The PDK used here is IHP SG13G2 with a modified .lib file: the timing, capacitance and power values were changed, while the .lef, .gds and wire RC files are unchanged. All results below are for the modified .lib, and differ from what the original PDK gives.

===== config.mk =====
export PLATFORM = ihp-sg13g2
export DESIGN_NAME = register_file_module_flat
export DESIGN_NICKNAME = d
export VERILOG_FILES = /design/src/rtl/register_file_module_if.sv /design/src/rtl/register_file_module.sv /design/src/flat_wrapper.sv
export SDC_FILE = /design/constraint.sdc
export NUM_CORES = 1
export LEC_CHECK = 0
export BUFFER_PORTS_ARGS = -buffer_cell sg13g2_buf_4
export CORE_ASPECT_RATIO = 1.75
export CORE_MARGIN = 22
export CORE_UTILIZATION = 55
export CTS_BUF_LIST = sg13g2_buf_8
export CTS_CLUSTER_DIAMETER = 30
export DETAILED_ROUTE_END_ITERATION = 8
export GPL_TIMING_DRIVEN = 0
export LIB_FILES = /design/modified/sg13g2_stdcell_typ_1p20V_25C.lib
export PLACE_DENSITY = 0.81
export RECOVER_POWER = 100
export SLEW_MARGIN = 10
export SYNTH_ARGS = -nofsm -noshare
export SYNTH_HDL_FRONTEND = slang
export SYNTH_SLANG_ARGS = --single-unit

===== constraint.sdc =====
create_clock -name clk -period 1.05 [get_ports clk]
set_input_delay 0.2625 -clock clk [delete_from_list [all_inputs] [get_ports clk]]
set_output_delay 0.2625 -clock clk [all_outputs]
set_load 0.01 [all_outputs]

===== src/rtl/register_file_module_if.sv =====
// -----------------------------------------------------------------------------
// register_file_module_if
// Bus bundle between the ALU/controller and the register file.
//   save        write enable, sampled on the rising clock edge
//   wr_addr     write address
//   alu_out     write data (ALU result)
//   rd_addr_a   read port A address
//   rd_addr_b   read port B address
//   data_out_a  read port A data (registered, 1-cycle latency)
//   data_out_b  read port B data (registered, 1-cycle latency)
//   clear       sweep-clear request
//   busy        high while a sweep-clear is running
// Modports: master = controller side, slave = register file side.
// -----------------------------------------------------------------------------
interface register_file_module_if #(
   parameter int WIDTH  = 8,
   parameter int ADDR_W = 3
);
   logic              save;
   logic [ADDR_W-1:0] wr_addr;
   logic [WIDTH-1:0]  alu_out;
   logic [ADDR_W-1:0] rd_addr_a;
   logic [ADDR_W-1:0] rd_addr_b;
   logic [WIDTH-1:0]  data_out_a;
   logic [WIDTH-1:0]  data_out_b;
   logic              clear;
   logic              busy;

   modport master (
      output save, wr_addr, alu_out, rd_addr_a, rd_addr_b, clear,
      input  data_out_a, data_out_b, busy
   );

   modport slave (
      input  save, wr_addr, alu_out, rd_addr_a, rd_addr_b, clear,
      output data_out_a, data_out_b, busy
   );
endinterface


===== src/rtl/register_file_module.sv =====
// -----------------------------------------------------------------------------
// register_file_module
// DEPTH x WIDTH register file written from the ALU result bus, with two
// registered read ports feeding the ALU operands and a hardware sweep-clear
// that zeroes every entry (one per cycle) without a full reset.
//
// Ports:
//   clk    rising-edge clock
//   reset  asynchronous, active-low reset (clears entries, outputs, FSM)
//   bus    register_file_module_if.slave (save/wr_addr/alu_out write port,
//          rd_addr_a/b -> data_out_a/b read ports, clear request, busy)
//
// Optional feature macro: REGFILE_BYPASS_EN
//   defined   : a read of the entry being written returns the new data, and a
//               read of the entry being swept returns zero, on the same edge.
//   undefined : reads are read-before-write; no forwarding logic exists.
// -----------------------------------------------------------------------------
module register_file_module #(
   parameter int WIDTH  = 8,
   parameter int DEPTH  = 8,
   parameter int ADDR_W = 3
) (
   input logic                   clk,
   input logic                   reset,
   register_file_module_if.slave bus
);

   typedef enum logic {
      IDLE  = 1'b0,
      CLEAR = 1'b1
   } state_t;

   state_t            state;
   logic [ADDR_W-1:0] ptr;
   logic              busy_r;
   logic [WIDTH-1:0]  mem [DEPTH];
   logic [WIDTH-1:0]  data_a;
   logic [WIDTH-1:0]  data_b;
   logic [WIDTH-1:0]  next_a;
   logic [WIDTH-1:0]  next_b;
   logic              wr_ok;

   // A write is only taken in IDLE, and a simultaneous clear request wins.
   assign wr_ok = (state == IDLE) && bus.save && !bus.clear;

   always_comb begin
      next_a = mem[bus.rd_addr_a];
      next_b = mem[bus.rd_addr_b];
`ifdef REGFILE_BYPASS_EN
      // Present the value the entry will hold after this edge.
      if (wr_ok && (bus.rd_addr_a == bus.wr_addr)) begin
         next_a = bus.alu_out;
      end else if ((state == CLEAR) && (bus.rd_addr_a == ptr)) begin
         next_a = '0;
      end
      if (wr_ok && (bus.rd_addr_b == bus.wr_addr)) begin
         next_b = bus.alu_out;
      end else if ((state == CLEAR) && (bus.rd_addr_b == ptr)) begin
         next_b = '0;
      end
`endif
   end

   always_ff @(posedge clk or negedge reset) begin
      if (!reset) begin
         for (int i = 0; i < DEPTH; i++) begin
            mem[i] <= '0;
         end
         data_a <= '0;
         data_b <= '0;
         state  <= IDLE;
         ptr    <= '0;
         busy_r <= 1'b0;
      end else begin
         // Read ports update every edge, including during a sweep.
         data_a <= next_a;
         data_b <= next_b;

         case (state)
            IDLE: begin
               if (bus.clear) begin
                  state  <= CLEAR;
                  ptr    <= '0;
                  busy_r <= 1'b1;
               end else if (wr_ok) begin
                  mem[bus.wr_addr] <= bus.alu_out;
               end
            end
            CLEAR: begin
               // save and clear are both ignored here; only the sweep writes.
               mem[ptr] <= '0;
               ptr      <= ptr + 1'b1;
               // The pointer wraps to 0 on the same edge the sweep finishes.
               if (ptr == ADDR_W'(DEPTH - 1)) begin
                  state  <= IDLE;
                  busy_r <= 1'b0;
               end
            end
            default: begin
               state  <= IDLE;
               busy_r <= 1'b0;
            end
         endcase
      end
   end

   assign bus.data_out_a = data_a;
   assign bus.data_out_b = data_b;
   assign bus.busy       = busy_r;

endmodule

===== src/flat_wrapper.sv =====
// flat-port wrapper written by rule: the top's interface ports become plain ports
module register_file_module_flat 
#(
   parameter int WIDTH  = 8,
   parameter int DEPTH  = 8,
   parameter int ADDR_W = 3
)
  (clk, reset, bus_save, bus_wr_addr, bus_alu_out, bus_rd_addr_a, bus_rd_addr_b, bus_clear, bus_data_out_a, bus_data_out_b, bus_busy);
  register_file_module_if #(.WIDTH(WIDTH), .ADDR_W(ADDR_W)) bus_i ();
  input logic clk;
  input logic reset;
  input wire logic [$bits(bus_i.save)-1:0] bus_save;
  input wire logic [$bits(bus_i.wr_addr)-1:0] bus_wr_addr;
  input wire logic [$bits(bus_i.alu_out)-1:0] bus_alu_out;
  input wire logic [$bits(bus_i.rd_addr_a)-1:0] bus_rd_addr_a;
  input wire logic [$bits(bus_i.rd_addr_b)-1:0] bus_rd_addr_b;
  input wire logic [$bits(bus_i.clear)-1:0] bus_clear;
  output wire logic [$bits(bus_i.data_out_a)-1:0] bus_data_out_a;
  output wire logic [$bits(bus_i.data_out_b)-1:0] bus_data_out_b;
  output wire logic [$bits(bus_i.busy)-1:0] bus_busy;
  assign bus_i.save = bus_save;
  assign bus_i.wr_addr = bus_wr_addr;
  assign bus_i.alu_out = bus_alu_out;
  assign bus_i.rd_addr_a = bus_rd_addr_a;
  assign bus_i.rd_addr_b = bus_rd_addr_b;
  assign bus_i.clear = bus_clear;
  assign bus_data_out_a = bus_i.data_out_a;
  assign bus_data_out_b = bus_i.data_out_b;
  assign bus_busy = bus_i.busy;
  register_file_module #(.WIDTH(WIDTH), .DEPTH(DEPTH), .ADDR_W(ADDR_W)) u_core (.clk(clk), .reset(reset), .bus(bus_i));
endmodule

===== ihp-sg13g2_excerpts/config.mk =====
# Some lines of ihp-sg13g2/config.mk
# A value set with ?= is a default, which the design's own settings replace.
export DONT_USE_CELLS += \
sg13g2_lgcp_1 \
sg13g2_sighold \
sg13g2_slgcp_1 \
sg13g2_dfrbp_2
export IO_PLACER_V ?= Metal2
export IO_PLACER_H ?= Metal3
export MIN_ROUTING_LAYER    ?= Metal2
export MAX_ROUTING_LAYER    ?= Metal5

===== ihp-sg13g2_excerpts/tech.lef =====
# Some lines of ihp-sg13g2/lef/sg13g2_tech.lef
LAYER Metal1
  TYPE ROUTING ;
  DIRECTION HORIZONTAL ;
  PITCH 0.42 ;
  WIDTH 0.16 ;
END Metal1
LAYER Metal2
  TYPE ROUTING ;
  DIRECTION VERTICAL ;
  PITCH 0.48 ;
  WIDTH 0.20 ;
END Metal2
LAYER Metal3
  TYPE ROUTING ;
  DIRECTION HORIZONTAL ;
  PITCH 0.42 ;
  WIDTH 0.20 ;
END Metal3
LAYER Metal4
  TYPE ROUTING ;
  DIRECTION VERTICAL ;
  PITCH 0.48 ;
  WIDTH 0.20 ;
END Metal4
LAYER Metal5
  TYPE ROUTING ;
  DIRECTION HORIZONTAL ;
  PITCH 0.42 ;
  WIDTH 0.20 ;
END Metal5
# Some lines of ihp-sg13g2/lef/sg13g2_stdcell.lef
SITE CoreSite
  CLASS CORE ;
  SIZE 0.48 BY 3.78 ;
END CoreSite

===== ihp-sg13g2_excerpts/setRC.tcl =====
# Some lines of ihp-sg13g2/setRC.tcl
# kohm/um and pF/um, for estimates until the routed wires are extracted.
set_layer_rc -layer Metal2 -resistance 2.53519E-03 -capacitance 1.69121E-04
set_layer_rc -layer Metal3 -resistance 1.54329E-03 -capacitance 1.82832E-04
set_layer_rc -layer Metal4 -resistance 6.31424E-04 -capacitance 1.66454E-04
set_layer_rc -layer Metal5 -resistance 6.84051E-04 -capacitance 8.57431E-05
set_wire_rc -signal -resistance 2.07259E-03 -capacitance 1.73072E-04
set_wire_rc -clock -resistance 2.48603E-03 -capacitance 1.44812E-04

===== ihp-sg13g2_excerpts/modified/cells.lib =====
/* Modified .lib (not the original IHP SG13G2 values) */
/* Excerpt of the modified library that the flow read. Cells: for some kinds of gate, the type with
   the most total area after synthesis of the first run. Some cells of the worst setup path after
   synthesis of the first run are included. Some of that path's arcs have their delay table, with
   only the index points near the path's slews and loads. Where several tables fit an arc's edges,
   the slowest sets its delay; tables that set no delay on this path are left out. Further tables
   are examples, with their first few index points only. Other cells, attributes and tables are
   omitted. */
/* /design/modified/sg13g2_stdcell_typ_1p20V_25C.lib (modified) */
library (sg13g2_stdcell_typ_1p20V_25C) {
  delay_model : table_lookup;
  capacitive_load_unit (1,pf);
  leakage_power_unit : "1pW";
  time_unit : "1ns";
  voltage_unit : "1V";
  input_threshold_pct_fall : 50;
  input_threshold_pct_rise : 50;
  nom_voltage : 1.2;
  output_threshold_pct_fall : 50;
  output_threshold_pct_rise : 50;
  slew_lower_threshold_pct_fall : 20;
  slew_lower_threshold_pct_rise : 20;
  slew_upper_threshold_pct_fall : 80;
  slew_upper_threshold_pct_rise : 80;
  power_lut_template (POWER_7x7ds1) {
    variable_1 : input_transition_time;
    variable_2 : total_output_net_capacitance;
  }
  lu_table_template (TIMING_DELAY_7x7ds1) {
    variable_1 : input_net_transition;
    variable_2 : total_output_net_capacitance;
  }
  power_lut_template (passive_POWER_7x1ds1) {
    variable_1 : input_transition_time;
  }
  cell (sg13g2_a21oi_1) {
    area : 9.072;
    cell_leakage_power : 170.571;
    pin (Y) {
      direction : "output";
      function : "!((A1*A2)+B1)";
      timing () {
        related_pin : "A1";
        timing_sense : negative_unate;
        timing_type : combinational;
        cell_rise (TIMING_DELAY_7x7ds1) {
          index_1 ("0.0186, 0.0966");
          index_2 ("0.001, 0.0234, 0.039");
          values ( \
            "0.0455029, 0.173342, 0.260674", \
            "0.0704684, 0.204827, 0.29257" \
          );
        }
      }
      internal_power () {
        related_pin : "B1";
        rise_power (POWER_7x7ds1) {
          index_1 ("0.0186, 0.0966");
          index_2 ("0.001, 0.0234, 0.039");
          values ( \
            "0.00191816, 0.00230087, 0.00226557", \
            "0.00186732, 0.00208801, 0.00212909" \
          );
        }
      }
    }
    pin (A1) {
      direction : "input";
      capacitance : 0.00325503;
    }
    pin (A2) {
      direction : "input";
      capacitance : 0.00329345;
    }
    pin (B1) {
      direction : "input";
      capacitance : 0.00310855;
    }
  }
  cell (sg13g2_and2_1) {
    area : 9.072;
    cell_leakage_power : 172.013;
    pin (X) {
      direction : "output";
      function : "(A*B)";
      timing () {
        related_pin : "A";
        timing_sense : positive_unate;
        timing_type : combinational;
        cell_rise (TIMING_DELAY_7x7ds1) {
          index_1 ("0.0186, 0.0966, 0.174");
          index_2 ("0.001, 0.0234");
          values ( \
            "0.0954684, 0.194518", \
            "0.141822, 0.242273", \
            "0.17224, 0.273881" \
          );
        }
      }
    }
    pin (A) {
      direction : "input";
      capacitance : 0.00239001;
    }
    pin (B) {
      direction : "input";
      capacitance : 0.00238395;
    }
  }
  cell (sg13g2_buf_4) {
    area : 14.5152;
    cell_leakage_power : 330.607;
    pin (X) {
      direction : "output";
      function : "A";
      timing () {
        related_pin : "A";
        timing_sense : positive_unate;
        timing_type : combinational;
        cell_rise (TIMING_DELAY_7x7ds1) {
          index_1 ("0.0186, 0.0966, 0.174");
          index_2 ("0.001, 0.0936, 0.156");
          values ( \
            "0.0899956, 0.186019, 0.241927", \
            "0.142954, 0.24048, 0.296097", \
            "0.180428, 0.281094, 0.336497" \
          );
        }
      }
    }
    pin (A) {
      direction : "input";
      capacitance : 0.00303576;
    }
  }
  cell (sg13g2_buf_8) {
    area : 23.5872;
    pin (X) {
      direction : "output";
      function : "A";
      timing () {
        related_pin : "A";
        timing_sense : positive_unate;
        timing_type : combinational;
        cell_rise (TIMING_DELAY_7x7ds1) {
          index_1 ("0.0966, 0.174");
          index_2 ("0.001, 0.1872");
          values ( \
            "0.118972, 0.212973", \
            "0.150211, 0.246705" \
          );
        }
      }
    }
    pin (A) {
      direction : "input";
      capacitance : 0.00702394;
    }
  }
  cell (sg13g2_dfrbpq_1) {
    area : 48.9888;
    cell_leakage_power : 403.308;
    pin (Q) {
      direction : "output";
      function : "IQ";
      timing () {
        related_pin : "CLK";
        timing_sense : non_unate;
        timing_type : rising_edge;
        cell_rise (TIMING_DELAY_7x7ds1) {
          index_1 ("0.0186, 0.0966, 0.174");
          index_2 ("0.001, 0.0234");
          values ( \
            "0.139118, 0.197185", \
            "0.172556, 0.231135", \
            "0.195401, 0.253873" \
          );
        }
      }
    }
    pin (CLK) {
      direction : "input";
      capacitance : 0.00315744;
      internal_power () {
        rise_power (passive_POWER_7x1ds1) {
          index_1 ("0.0186, 0.0966");
          values ( \
            "0.0154655, 0.0149247" \
          );
        }
      }
    }
    pin (D) {
      direction : "input";
      capacitance : 0.00161837;
    }
    pin (RESET_B) {
      direction : "input";
      capacitance : 0.00579879;
    }
    ff (IQ,IQN) {
      clear : "RESET_B'";
      clocked_on : "CLK";
      next_state : "D";
    }
  }
  cell (sg13g2_inv_1) {
    area : 5.4432;
    cell_leakage_power : 51.0326;
    pin (Y) {
      direction : "output";
      function : "!(A)";
      timing () {
        related_pin : "A";
        timing_sense : negative_unate;
        timing_type : combinational;
        cell_rise (TIMING_DELAY_7x7ds1) {
          index_1 ("0.0186, 0.0966");
          index_2 ("0.001, 0.0234");
          values ( \
            "0.0195365, 0.0806521", \
            "0.0378417, 0.12101" \
          );
        }
      }
    }
    pin (A) {
      direction : "input";
      capacitance : 0.00341227;
    }
  }
  cell (sg13g2_mux2_1) {
    area : 18.144;
    cell_leakage_power : 416.313;
    pin (X) {
      direction : "output";
      function : "(!S*A0)+(S*A1)";
      timing () {
        related_pin : "A1";
        timing_sense : positive_unate;
        timing_type : combinational;
        cell_fall (TIMING_DELAY_7x7ds1) {
          index_1 ("0.0186, 0.0966, 0.174");
          index_2 ("0.001, 0.0234");
          values ( \
            "0.102813, 0.182074", \
            "0.136396, 0.216703", \
            "0.161861, 0.244421" \
          );
        }
      }
      internal_power () {
        related_pin : "S";
        rise_power (POWER_7x7ds1) {
          index_1 ("0.0186, 0.0966");
          index_2 ("0.001, 0.0234, 0.039");
          values ( \
            "0.0132521, 0.0138078, 0.0138479", \
            "0.0131187, 0.0136462, 0.0137315" \
          );
        }
      }
    }
    pin (A0) {
      direction : "input";
      capacitance : 0.00261372;
    }
    pin (A1) {
      direction : "input";
      capacitance : 0.00271153;
    }
    pin (S) {
      direction : "input";
      capacitance : 0.00474729;
    }
  }
  cell (sg13g2_mux4_1) {
    area : 38.1024;
    pin (X) {
      direction : "output";
      function : "(A0*(!S0*!S1))+(A1*(S0*!S1))+(A2*(!S0*S1))+(A3*(S0*S1))";
      timing () {
        related_pin : "S0";
        timing_sense : negative_unate;
        timing_type : combinational;
        when : "(A2 * !A3 * S1)";
        cell_fall (TIMING_DELAY_7x7ds1) {
          index_1 ("0.0186, 0.0966, 0.174");
          index_2 ("0.001, 0.0234, 0.039");
          values ( \
            "0.206525, 0.292326, 0.334965", \
            "0.248494, 0.334145, 0.376899", \
            "0.275266, 0.360824, 0.403114" \
          );
        }
      }
    }
    pin (A0) {
      direction : "input";
      capacitance : 0.00261546;
    }
    pin (A1) {
      direction : "input";
      capacitance : 0.00259416;
    }
    pin (A2) {
      direction : "input";
      capacitance : 0.00261419;
    }
    pin (A3) {
      direction : "input";
      capacitance : 0.00267224;
    }
    pin (S0) {
      direction : "input";
      capacitance : 0.00775385;
    }
    pin (S1) {
      direction : "input";
      capacitance : 0.00471697;
    }
  }
  cell (sg13g2_nand3_1) {
    area : 9.072;
    cell_leakage_power : 132.521;
    pin (Y) {
      direction : "output";
      function : "!(A*B*C)";
      timing () {
        related_pin : "A";
        timing_sense : negative_unate;
        timing_type : combinational;
        cell_rise (TIMING_DELAY_7x7ds1) {
          index_1 ("0.0186, 0.0966");
          index_2 ("0.001, 0.0234");
          values ( \
            "0.0276681, 0.0965382", \
            "0.0532377, 0.142957" \
          );
        }
      }
    }
    pin (A) {
      direction : "input";
      capacitance : 0.00336933;
    }
    pin (B) {
      direction : "input";
      capacitance : 0.0035211;
    }
    pin (C) {
      direction : "input";
      capacitance : 0.00348563;
    }
  }
  cell (sg13g2_nor2b_1) {
    area : 9.072;
    cell_leakage_power : 132.863;
    pin (Y) {
      direction : "output";
      function : "!(A+!B_N)";
      timing () {
        related_pin : "A";
        timing_sense : negative_unate;
        timing_type : combinational;
        cell_rise (TIMING_DELAY_7x7ds1) {
          index_1 ("0.0186, 0.0966");
          index_2 ("0.001, 0.0234");
          values ( \
            "0.0339091, 0.161364", \
            "0.0559239, 0.195226" \
          );
        }
      }
    }
    pin (A) {
      direction : "input";
      capacitance : 0.00309889;
    }
    pin (B_N) {
      direction : "input";
      capacitance : 0.00240189;
    }
  }
  cell (sg13g2_o21ai_1) {
    area : 9.072;
    cell_leakage_power : 122.841;
    pin (Y) {
      direction : "output";
      function : "!((A1+A2)*B1)";
      timing () {
        related_pin : "A1";
        timing_sense : negative_unate;
        timing_type : combinational;
        cell_rise (TIMING_DELAY_7x7ds1) {
          index_1 ("0.0186, 0.0966, 0.174");
          index_2 ("0.001, 0.0234, 0.039");
          values ( \
            "0.0748625, 0.250462, 0.370702", \
            "0.10679, 0.286756, 0.407313", \
            "0.12755, 0.317817, 0.438815" \
          );
        }
      }
    }
    pin (A1) {
      direction : "input";
      capacitance : 0.00374242;
    }
    pin (A2) {
      direction : "input";
      capacitance : 0.00370807;
    }
    pin (B1) {
      direction : "input";
      capacitance : 0.00356269;
    }
  }
  cell (sg13g2_xor2_1) {
    area : 14.5152;
    cell_leakage_power : 219.932;
    pin (X) {
      direction : "output";
      function : "(A^B)";
      timing () {
        related_pin : "A";
        timing_sense : non_unate;
        timing_type : combinational;
        cell_rise (TIMING_DELAY_7x7ds1) {
          index_1 ("0.0186, 0.0966, 0.174");
          index_2 ("0.001, 0.0234");
          values ( \
            "0.0722332, 0.23452", \
            "0.107428, 0.275233", \
            "0.128965, 0.309505" \
          );
        }
      }
    }
    pin (A) {
      direction : "input";
      capacitance : 0.00563036;
    }
    pin (B) {
      direction : "input";
      capacitance : 0.0050329;
    }
  }
}

(results with the modified .lib)
== The excerpt's cells in the synthesized netlist of the first run ==
{| class="wikitable"
|+ Cells by type
! library cell !! count !! area of all instances (µm²)
|-
| dfrbpq_1 || 85 || 4,164.0
|-
| mux2_1 || 80 || 1,451.5
|-
| mux4_1 || 32 || 1,219.3
|-
| a21oi_1 || 57 || 517.1
|-
| inv_1 || 59 || 321.1
|-
| buf_4 || 19 || 275.8
|-
| buf_8 || 9 || 212.3
|-
| and2_1 || 11 || 99.8
|-
| nand3_1 || 6 || 54.4
|-
| nor2b_1 || 6 || 54.4
|-
| xor2_1 || 2 || 29.0
|-
| o21ai_1 || 2 || 18.1
|-
| types not in the excerpt (9) || 31 || 275.8
|-
| total || 399 || 8,692.8
|}

== Slew, load and delay along the worst setup path after synthesis of the first run ==
Ideal clock, no wire load.

* Kind: input-to-reg
* Arrival at the input port: 0.2625 ns

{| class="wikitable"
|+ Arc by arc
! library cell !! arc !! transitions !! input transition (ns) !! load capacitance (pF) !! cell delay (ns)
|-
| buf_4 || A -> X || rise -> rise || 0.0000 || 0.0626 || 0.1410
|-
| buf_8 || A -> X || rise -> rise || 0.0980 || 0.0879 || 0.1635
|-
| mux4_1 || S0 -> X || rise -> fall || 0.0747 || 0.0027 || 0.2431
|-
| mux2_1 || A1 -> X || fall -> fall || 0.0398 || 0.0016 || 0.1142
|}

* Arrival time: 0.9242 ns
* Data required time: 0.9408 ns
* Slack: 0.0166 ns

(results with the modified .lib)
==> results of run 1 <==
==> how the worst min path moves through the flow <==
stage                                from         endpoint  slack (ns)  cells after the start
after floorplan           u_core.bus.busy  u_core.bus.busy        0.32                      2
after global placement    u_core.bus.busy  u_core.bus.busy        0.32                      2
after detailed placement  u_core.bus.busy  u_core.bus.busy        0.34                      2
after CTS                       bus_clear  u_core.bus.busy        0.28                      4
after global routing            bus_clear  u_core.bus.busy        0.28                      4
final                           bus_clear  u_core.bus.busy        0.28                      4
==> through the flow <==
step / cells / worst slack, ns
after floorplan: 399 / 0.01656
after global placement: 420 / -0.2118
after detailed placement: 450 / -0.6402
after CTS: 486 / -0.03653
after global routing: 485 / 0.002999
final: 485 / 0.03560
==> layout by cell type (no fill, tap or decap), types with 4 or more instances in the layout <==
cell type	n
buf_16	8
mux2_1	80
and2_1	11
dfrbpq_1	82
mux4_1	32
inv_1	70
nand3_1	6
a21oi_1	57
buf_4	12
nor2b_1	4
buf_8	41
buf_1	41
buf_2	19
==> sequential cells by signal, summed over array words and instances (netlist names) <==
signal and flops:
u_core.state 1, u_core.bus.data_out_a 8, u_core.bus.data_out_b 8, u_core.ptr 3
u_core.mem 64, u_core.bus.busy 1
==> area by class of cell <==
class                      count  area, um^2
clock buffer                  17       401.0
buffer                        45       754.8
timing repair buffer          61       847.3
clock inverter                11       59.88
inverter                      59       321.1
multi-input combinational    207        3563
sequential                    85        4169
fill                         690        5253
==> logic make-up (layout without fill, tap and decap cells) <==
group	count (synthesis)	count (layout)	synth area share, %
flops	85	85	47.90
xor+xnor	2	2	0.3340
buf+inv	107	193	11.19
mux	112	112	30.72
simple gates	32	32	3.423
compound gates	61	61	6.428
==> power by group through the flow <==
stage | registers, mW | clock network (mW) | logic (mW)
5_1_grt | 7.39 | 2.31 | 3.87
3_5_place_dp | 7.37 | 0 | 2.78
2_1_floorplan | 7.33 | 0 | 1.91
3_3_place_gp | 7.34 | 0 | 2.59
6_report | 7.36 | 2.16 | 3.70
4_1_cts | 7.29 | 2.17 | 3.61
==> layer usage <==
layer   wire length, um  global-route usage (%)  up-vias
Metal5                0                       0        -
Metal4             1208                  0.6343        0
Metal3             6425                   10.76      130
Metal2            10430                   25.06     1629
Metal1                -                       -     1646
==> what timing repair did <==
action | 4_1_cts | 5_1_grt
pin swaps | 6 | 2
setup buffers | 8 | 2
setup endpoints to repair | 97 | 96
resized for setup | 61 | 17
hold endpoints to repair | 0 | 0
==> worst min-delay path: stages <==
cell,delay (ns)
buf_4,0.08
nor2b_1,0.07
o21ai_1,0.10
inv_1,0.03
==> metrics, run 1 <==
status finished, violations left; failing checks fanout limit; mapped cell area 8693 um^2; final wirelength 18.06 mm; Net Sw Frac 19.40%; Bufs on Longest Clock Path 2; Max-cap violations 0; synth unique cells 21; Hold Worst Slack 0.2829 ns; grt total ovfl 0; Root Buffer buf_8; worst path required time 1.23 ns; Synth top area share between 40% and 50%; TritonRoute pass-1 iters 4; Finished Cell Area 10120 um^2; fin util 65.82%; vias in the first global route approximately 3400; FF-to-FF setup slack 0.04 ns; Static Leak 548.4 nW; top post-synthesis cells by area dfrbpq_1 (48%), mux2_1 (17%), mux4_1 (14%); crit-path cells buf_2 > buf_2 > buf_2 > mux4_1 > mux2_1; ys flop type dfrbpq_1; setup violators final 0; WP buf/inv 3; Synthesized Nets 420; CTS Sinks between 80 and 90; Max Freq 985.8 MHz; max-fanout violation count 1; chip height 210.3 um; fin crit share 96.61%; CTS clock-pin slew for the worst setup and hold paths 0.04 ns; Ports 38; Fin. Hold Viols 0; WS Path Type in2reg; routed length per instance 37.25 um; Avg Inst Size Synth 21.79 um^2; Setup crit end kind flop; Largest stage delay, worst path roughly 0.23 ns; Final HPWL DP 13.16 mm; top cells by count, synth dfrbpq_1 (85), mux2_1 (80), inv_1 (59); Crit path arrival time 1.20 ns; yosys warns 1; synthesized instance count 399; Synth area leader dfrbpq_1; reg2reg start u_core.state; slowest CP cell buf_2; register bit count reported by yosys 85; DRC Markers 0; Final Net Count slightly below 500; FF-to-FF path depth 5; RSZ-0062 raised after global routing false; combinational power share between 20% and 30%; r2r endpoint u_core.mem[2]; crit-path leading delay family buffers and inverters; port bufs 21; die width 139.0 um; CTS tree done; PwrDens 1306 nW/um^2; via count 3405; Worst-Margin Slew 0.3814 ns; first-pass GRT wire length 26.81 mm; Peak VDD IR 0.007818 V; antenna fix cells 0; instance area at placement around 9200 um^2; Clock Latency Late Sink 0.29 ns; Crit Path Max Fanout 8; CP dominant cell by count buf_2; htree depth 4; Post-CTS Hold Buffers 0; total negative slack 0 ns; die area 29240 um^2; placer congestion estimate 0.5262; initial antenna violation count 0; Reg power frac roughly 56%; Std-Cell Rows 43; worst setup path end u_core.bus.data_out_a[6]; Routed Antenna Nets 0; sw power between 2 and 3 mW; share of post-route cells with drive strength above 1 18.14%; Int Power 10.65 mW; routed vias/inst 7.021; Worst Skew 0.004288 ns; Pwr Total 13.21 mW; Crit path depth 5; area delta synth->final 16.38%; count leader, synth dfrbpq_1; CP startpoint kind input port; CTS buffer count 17; First DRT Iteration DRCs approximately 260; Min-Delay Path Class in2reg; crit path from bus_rd_addr_a[1]; tap cell count 0; max-slew violations 0; core outline area around 15000 um^2; post-synthesis sequential area ratio 47.90%; initial core utilization approximately 57%; Clock power frac around 16%; Rel. slew slack 84.79%; Overall Global Routing Usage 8.647%; largest net degree at the start of global routing 17; Tmin final 1.014 ns
Note: power is estimated with default switching activity, not from simulation.
==> run 2, diff against run 1 <==
==> constraint.sdc (replaced) <==
create_clock -name clk -period 1.05 [get_ports clk]
set_input_delay 0.2625 -clock clk [delete_from_list [all_inputs] [get_ports clk]]
set_output_delay 0.2625 -clock clk [all_outputs]
set_load 0.1 [all_outputs]
(results with the modified .lib)
==> run 2 against run 1 <==
  * The flow still finishes with violations (fanout limit)
  * Sequential power about the same
  * Wire length fell by 0.36%
  * Register-to-register slack about the same
==> metrics, run 2 (same netlist as run 1, synthesis figures left out) <==
vias in the first global route 3405 (unchanged); antenna fix cells 0 (unchanged); sequential standard cell area 4169 um^2 (unchanged); CTS clock-pin slew for the worst setup and hold paths 0.04 ns (about the same); max-fanout violation count 1 (unchanged); Final Net Count 497 (unchanged); Min-Delay Path Class in2reg (unchanged); grt total ovfl 0 (unchanged); PwrDens 1333 nW/um^2 (was 1306 nW/um^2); final wirelength 18.00 mm (was 18.06 mm); Min-Delay Path Depth 4 (unchanged); TritonRoute pass-1 iters 4 (unchanged); port bufs 21 (unchanged); Post-CTS Hold Buffers 0 (unchanged); Tmin final 1.013 ns (was 1.014 ns); most frequent cells in the layout dfrbpq_1 (82), mux2_1 (80), inv_1 (70) (unchanged); core outline area 15370 um^2 (unchanged); htree depth 4 (unchanged); Bufs on Longest Clock Path 2 (unchanged); die area 29240 um^2 (unchanged); Static Leak 545.9 nW (was 548.4 nW); First DRT Iteration DRCs 237 (was 259); fill cell count 686 (was 690); DRC Markers 0 (unchanged); CTS Sinks 85 (unchanged); WS Path Type in2reg (unchanged); chip height 210.3 um (unchanged); instance area at placement 9215 um^2 (unchanged); status finished, violations left (unchanged); die width 139.0 um (unchanged); Largest register FFs 64 (unchanged); Crit Path Max Fanout 8 (unchanged); Setup crit end kind flop (unchanged); Std-Cell Rows 43 (unchanged); largest net degree at the start of global routing 17 (unchanged); CTS buffer count 17 (unchanged); Worst Skew 0.004342 ns (was 0.004288 ns); Rel. slew slack 84.97% (was 84.79%); Finished Cell Area 10180 um^2 (was 10120 um^2); Crit path arrival time 1.20 ns (about the same); Overall Global Routing Usage 8.647% (unchanged); routed vias/inst 6.971 (was 7.021); placer congestion estimate 0.5262 (unchanged); worst path required time 1.23 ns (about the same); Clock Latency Late Sink 0.29 ns (about the same); Peak VDD IR 0.007726 V (was 0.007818 V); Root Buffer buf_8 (unchanged); FF-to-FF setup slack 0.04 ns (about the same); CTS tree done (unchanged); Reg with most FFs u_core.mem (unchanged); CP startpoint kind input port (unchanged); Pwr Total 13.57 mW (was 13.21 mW); hold_sp bus_clear (unchanged); initial antenna violation count 0 (unchanged); failing checks fanout limit (unchanged); r2r endpoint u_core.mem[2] (unchanged); commonest non-fill, non-tap cell in the layout dfrbpq_1 (unchanged); setup violators final 0 (unchanged); footprint of the multi-input gates 3563 um^2 (unchanged); max-slew violations 0 (unchanged); RSZ-0062 raised after global routing false (unchanged); Ports 38 (unchanged); FF-to-FF path depth 5 (unchanged); initial core utilization 56.56% (unchanged); Worst-Margin Slew 0.3768 ns (was 0.3814 ns); share of post-route cells with drive strength above 1 21.65% (was 18.14%); Max Freq 987.0 MHz (was 985.8 MHz); first-pass GRT wire length 26.81 mm (unchanged); routed length per instance 37.11 um (was 37.25 um); tap cell count 0 (unchanged); Routed Antenna Nets 0 (unchanged); reg2reg start u_core.state (unchanged); hold path endpoint u_core.bus.busy (unchanged); Fin. Hold Viols 0 (unchanged); area delta synth->final 17.07% (was 16.38%); Max-cap violations 0 (unchanged); via count 3381 (was 3405); Final HPWL DP 13.16 mm (unchanged); fin crit share 96.49% (was 96.61%)
-- run 2: layout make-up --
class                           count  share of cell area (%)
Timing Repair Buffer               61                   8.914
Clock buffer                       17                   3.940
Buffer                             45                   7.417
Inverter                           59                   3.156
Clock inverter                     11                  0.5883
Multi-Input combinational cell    207                   35.02
Sequential cell                    85                   40.97
-- run 2: power breakdown --
group          switching [mW]  total [mW]  internal [mW]
Clock                   0.888        2.16           1.27
Sequential              0.248        7.36           7.11
Combinational            1.73        4.05           2.32
-- run 2: worst max-delay path: stages --
cell    delay (ns)
buf_2         0.17
buf_2         0.19
buf_2         0.23
mux4_1        0.22
mux2_1        0.13
-- run 2: metal layers --
layer / global-route usage (%) / wire [um]
Metal3: 10.76 / 6422
Metal4: 0.6343 / 1283
Metal2: 25.06 / 10290
Metal5: 0 / 0
-- run 2: worst max path at each step --
stage | startpoint | endpoint | slack [ns] | cells past startpoint
final | bus_rd_addr_a[1] | u_core.bus.data_out_a[6] | 0.04 | 5
after global routing | u_core.ptr[0] | u_core.mem[23] | 0.003 | 6
after CTS | u_core.state | u_core.mem[44] | -0.04 | 7
after detailed placement | bus_rd_addr_a[2] | u_core.bus.data_out_a[6] | -0.64 | 5
after global placement | reset | u_core.bus.data_out_b[3] | -0.21 | 1
after floorplan | bus_rd_addr_a[2] | u_core.bus.data_out_a[0] | 0.02 | 4
-- run 2: stage by stage --
stage	std cells	utilization (%)	setup WS, ns	TNS [ns]	hold slack (ns)
after floorplan	399	-	0.01656	0	0.3413
final	485	66.21	0.03682	0	0.2831
after detailed placement	450	59.96	-0.6402	-43.13	0.3351
after global routing	485	66.21	0.002999	0	0.2813
after CTS	486	66.16	-0.03653	-0.3818	0.2756
after global placement	420	58.54	-0.2118	-20.12	0.3171
-- run 2: repair_timing --
action                                 4_1_cts  5_1_grt
cloned                                       0        0
gates resized for setup                     61       17
endpoints found under the hold margin        0        0
setup endpoints to repair                   97       96
setup buffers                                8        2
pin swaps                                    6        2
